[src/rtl/output_buff.sv]
// output_buff: serialises four NDATA-bit words onto a 4-lane bit bus, LSB first.
// Latency: accept at edge k, transfer at k+1, bit 0 on dout after edge k+1; one bit per enabled cycle.
// Backpressure: ready = shadow empty; a load while ready=0 is ignored and must be held by the sender.
//
// Ports:
//   clk, rst        rising-edge clock, asynchronous active-high reset
//   ena             clock enable; every register holds while low
//   din0..din3      frame words for lanes 0..3
//   load / ready    frame offer / shadow register empty
//   dout            serial lanes, dout[i] = current bit of lane i
//   dout_valid      a frame bit is on dout
//   cntout          index of the bit on dout (0 when idle)
//   last            dout carries bit NDATA-1
module output_buff #(
    parameter int          NDATA    = 128,
    parameter logic [3:0]  IDLE_VAL = 4'b0001
) (
    input  logic                       clk,
    input  logic                       rst,
    input  logic                       ena,
    input  logic [NDATA-1:0]           din0,
    input  logic [NDATA-1:0]           din1,
    input  logic [NDATA-1:0]           din2,
    input  logic [NDATA-1:0]           din3,
    input  logic                       load,
    output logic                       ready,
    output logic [3:0]                 dout,
    output logic                       dout_valid,
    output logic [$clog2(NDATA)-1:0]   cntout,
    output logic                       last
);

    localparam int NDATA_LOG = $clog2(NDATA);
    localparam logic [NDATA_LOG-1:0] CNT_MAX  = NDATA_LOG'(NDATA - 1);
    localparam logic [NDATA_LOG-1:0] CNT_PREV = NDATA_LOG'(NDATA - 2);

    typedef enum logic {
        S_IDLE  = 1'b0,
        S_SHIFT = 1'b1
    } state_t;

    state_t                 state_q;
    logic                   shadow_full_q;
    logic [NDATA-1:0]       shadow0_q, shadow1_q, shadow2_q, shadow3_q;
    logic [NDATA-1:0]       act0_q, act1_q, act2_q, act3_q;
    logic [NDATA_LOG-1:0]   cnt_q;
    logic [3:0]             dout_q;
    logic                   dout_valid_q;
    logic                   last_q;

    logic                   accept_d;
    logic                   transfer_d;

    // Accept needs an empty shadow and transfer a full one, so the two
    // never fire on the same edge and the shadow has a single writer per edge.
    always_comb begin
        accept_d   = load && !shadow_full_q;
        transfer_d = shadow_full_q &&
                     ((state_q == S_IDLE) || ((state_q == S_SHIFT) && (cnt_q == CNT_MAX)));
    end

    always_ff @(posedge clk or posedge rst) begin
        if (rst) begin
            state_q       <= S_IDLE;
            shadow_full_q <= 1'b0;
            shadow0_q     <= '0;
            shadow1_q     <= '0;
            shadow2_q     <= '0;
            shadow3_q     <= '0;
            act0_q        <= '0;
            act1_q        <= '0;
            act2_q        <= '0;
            act3_q        <= '0;
            cnt_q         <= '0;
            dout_q        <= IDLE_VAL;
            dout_valid_q  <= 1'b0;
            last_q        <= 1'b0;
        end else if (ena) begin
            if (accept_d) begin
                shadow0_q     <= din0;
                shadow1_q     <= din1;
                shadow2_q     <= din2;
                shadow3_q     <= din3;
                shadow_full_q <= 1'b1;
            end

            if (transfer_d) begin
                // Bit 0 of the new frame goes straight onto dout; this is what
                // makes back-to-back frames seamless across the cnt wrap.
                act0_q        <= shadow0_q;
                act1_q        <= shadow1_q;
                act2_q        <= shadow2_q;
                act3_q        <= shadow3_q;
                shadow_full_q <= 1'b0;
                state_q       <= S_SHIFT;
                cnt_q         <= '0;
                dout_q        <= {shadow3_q[0], shadow2_q[0], shadow1_q[0], shadow0_q[0]};
                dout_valid_q  <= 1'b1;
                last_q        <= 1'b0;
            end else if (state_q == S_SHIFT) begin
                if (cnt_q == CNT_MAX) begin
                    state_q      <= S_IDLE;
                    cnt_q        <= '0;
                    dout_q       <= IDLE_VAL;
                    dout_valid_q <= 1'b0;
                    last_q       <= 1'b0;
                end else begin
                    // act*_q[0] always mirrors the bit on dout, so the next bit is [1].
                    act0_q       <= act0_q >> 1;
                    act1_q       <= act1_q >> 1;
                    act2_q       <= act2_q >> 1;
                    act3_q       <= act3_q >> 1;
                    cnt_q        <= cnt_q + 1'b1;
                    dout_q       <= {act3_q[1], act2_q[1], act1_q[1], act0_q[1]};
                    dout_valid_q <= 1'b1;
                    last_q       <= (cnt_q == CNT_PREV);
                end
            end
        end
    end

    assign ready      = !shadow_full_q;
    assign dout       = dout_q;
    assign dout_valid = dout_valid_q;
    assign cntout     = cnt_q;
    assign last       = last_q;

endmodule

[config.mk]
export PLATFORM = asap7
export DESIGN_NAME = output_buff
export DESIGN_NICKNAME = d
export VERILOG_FILES = /design/src/rtl/output_buff.sv
export SDC_FILE = /design/constraint.sdc
export NUM_CORES = 2
export LEC_CHECK = 0
export BUFFER_PORTS_ARGS = -buffer_cell BUFx4_ASAP7_75t_R
export CAP_MARGIN = 10
export CORE_MARGIN = 2
export CORE_UTILIZATION = 44
export CORNER = BC
export DETAILED_ROUTE_END_ITERATION = 8
export PLACE_DENSITY_LB_ADDON = 0.2
export SLEW_MARGIN = 10
export SYNTH_ARGS = -nofsm -noshare
export SYNTH_HDL_FRONTEND = slang
export SYNTH_SLANG_ARGS = --single-unit
[constraint.sdc]
# times in ps, capacitances in fF
create_clock -name clk -period 4550 [get_ports clk]
set_input_delay 910 -clock clk [delete_from_list [all_inputs] [get_ports clk]]
set_output_delay 910 -clock clk [all_outputs]
set_load 1 [all_outputs]
==> results_dict.tcl <==
set metrics [dict create \
    status "finished, violations left" \
    violations "slew limit" \
    async_flop_share_pct 100 \
    placed_area_um2 728 \
    arrival_ps 1466 \
    worstHoldStart "shadow1_q[127]" \
    io_pins 530 \
    dp_hpwl_um 9340 \
    cts_setup_buffers 0 \
    cts_max_level 2 \
    powerDensity_mw_per_mm2 1720 \
    grt_pass1_vias 36400 \
    clockBufferDepth 3 \
    worst_pin_slew_ps 346 \
    die_area_mm2 0.00178 \
    drv_slew 90 \
    period_share_pct 30.9 \
    fmax_ghz 0.711 \
    yosysSeqAreaShare_pct 61.3 \
    dr.pass1.iters 4 \
    grt_use_m2_pct 23.3 \
    core_mm2 0.00144 \
    fp.dieW_um 42.1 \
    grt_max_degree 170 \
    grt_pass1_wl_um 21800 \
    netlist_area_um2 640 \
    critPathKind "input port to flip-flop" \
    yosys_register_bits 1035 \
    hold_class "flip-flop to flip-flop" \
    syn_area_per_cell_um2 0.184 \
    top_usage_layer "M2" \
    hold_viol_final 0 \
    crit_required_ps 4609 \
    cts_hold_buf 0 \
    ys_types 27 \
    numPortBuffers 529 \
    finalWirelength_um 14400 \
    gr-total-overflow 0 \
    use_m3_pct 17.7 \
    grt_usage_pct 9.39 \
    syn_inst 3481 \
    post_cts_resized 0 \
    grt.m4_usage_pct 2.96 \
    cts_sinks 1035 \
    final_util_pct 52.3 \
    yosys_warnings 1 \
    finalSetupTns_ps 0 \
    r2r-end "act2_q[89]" \
    worst-r2r-setup-slack_ps 3996 \
    rsz0062_at_grt "no" \
    r2r-start "cntout[3]" \
    rows 140 \
    post-route-min-period_ps 1407 \
    synth_flop_cell "DFFASRHQNx1" \
    drtAntennaViolNets 0 \
    insertedDiodeCount 0 \
    drt-initial-drc-count 1388 \
    drcViolationCount 0 \
    ff2ff_path_depth 8 \
    vias 42300 \
    cp-end-kind "flip-flop" \
    vias_per_cell 8.14 \
    path_max_fanout 114 \
    final_nets 5325 \
    p_leak_nw 354 \
    startpoint "ena" \
    fin_area_um2 753 \
    fp.dieH_um 42.1 \
    clock_latency_ps 86 \
    layout_common_cells "DFFASRHQNx1, TIEHIx1, BUFx4" \
    drive_above_1_share_pct 24.9 \
    finalSetupViolCount 0 \
    synthToLayoutAreaGrowth_pct 17.7 \
    initial_core_util_pct 44.5 \
    numCtsBuffers 53 \
    max_cap_viol_count 0 \
    path_clk_slew_ps 14 \
    hold_path_end "act1_q[127]" \
    clockRootBuffer "BUFx8" \
    max-vdd-ir-drop_uv 918 \
    hold_path_depth 1 \
    wl_per_cell_um 2.78 \
    startpoint_type "input port" \
    skew_ps 9.86 \
    cts_tree "done" \
    max_slew_margin_pct -8.00 \
    globalplace.congestion 0.547 \
]
layout make-up:
| cell class | instances | area, um^2 |
|---|---|---|
| clock buffers | 77 | 20.8 |
| inverters | 23 | 1.04 |
| tie cells | 1035 | 45.3 |
| multi-input cells | 2083 | 220 |
| well taps | 351 | 10.2 |
| repair buffers | 578 | 61.1 |
| clock inverters | 23 | 2.08 |
| flip-flops and latches | 1035 | 392 |
| fillers | 7042 | 686 |
sequential cells by signal, indices dropped and copies added (netlist names):
name           cells
act0_q           127
act1_q           127
act2_q           127
act3_q           127
cntout             7
dout               4
dout_valid         1
last               1
shadow0_q        128
shadow1_q        128
shadow2_q        128
shadow3_q        128
shadow_full_q      1
state_q            1
cell usage after synthesis (7+ instances only):
library cell	instances	area [um^2]
DFFASRHQNx1	1035	392
OA21x2	513	52.4
NAND2x1	511	44.7
AO32x1	505	58.9
AOI21x1	505	58.9
BUFx2	280	20.4
BUFx3	46	4.02
INVx1	23	1.01
BUFx6f	11	1.60
AO21x1	9	0.787
AND2x2	7	0.612
how the worst max path moves through the flow:
stage | endpoint | slack [ps] | cells past startpoint
after CTS | act2_q[47] | 3207 | 7
final | act2_q[89] | 3143 | 9
after detailed placement | act2_q[45] | 3115 | 7
after floorplan | dout[0] | 981 | 1
after global placement | act2_q[46] | 3119 | 7
after global routing | act2_q[89] | 3153 | 9
worst max-delay path, stage by stage:
cell and delay, ps:
BUFx8 25, BUFx6f 40, OA211x2 90, BUFx16f 37, BUFx6f 28, BUFx16f 33
BUFx3 64, AO32x1 55, AOI21x1 11
logic make-up after synthesis:
family	share of synthesized area [%]
other	0.00683
XOR/XNOR	0.0501
buffers and inverters	4.29
AO/OA/AOI/OAI	27.0
AND/OR/NAND/NOR	7.32
flip-flops	61.3
metrics by stage:
stage               instances  hold slack (ps)  total power, W  worst slack, ps
floorplan                4515             36.8         0.00104              981
global placement         5098             37.9         0.00104             3119
detailed placement       5098             38.3         0.00104             3115
CTS                      5198             38.4         0.00129             3207
global route             5205             38.8         0.00133             3153
finish                   5205             37.5         0.00129             3143
metal layers:
layer,routed length (um),up-vias
M4,1640,452
M6,0,0
M7,0,-
M5,684,2
M1,-,14300
M2,5330,24800
M3,6790,2806
report_power, final:
part           switching [W]  leakage [nW]  internal (W)
sequential          0.000109           129      0.000580
clock               0.000123          22.2      0.000133
combinational       0.000152           202      0.000196
total               0.000385           354      0.000908
(Power assumes the default switching activity.)
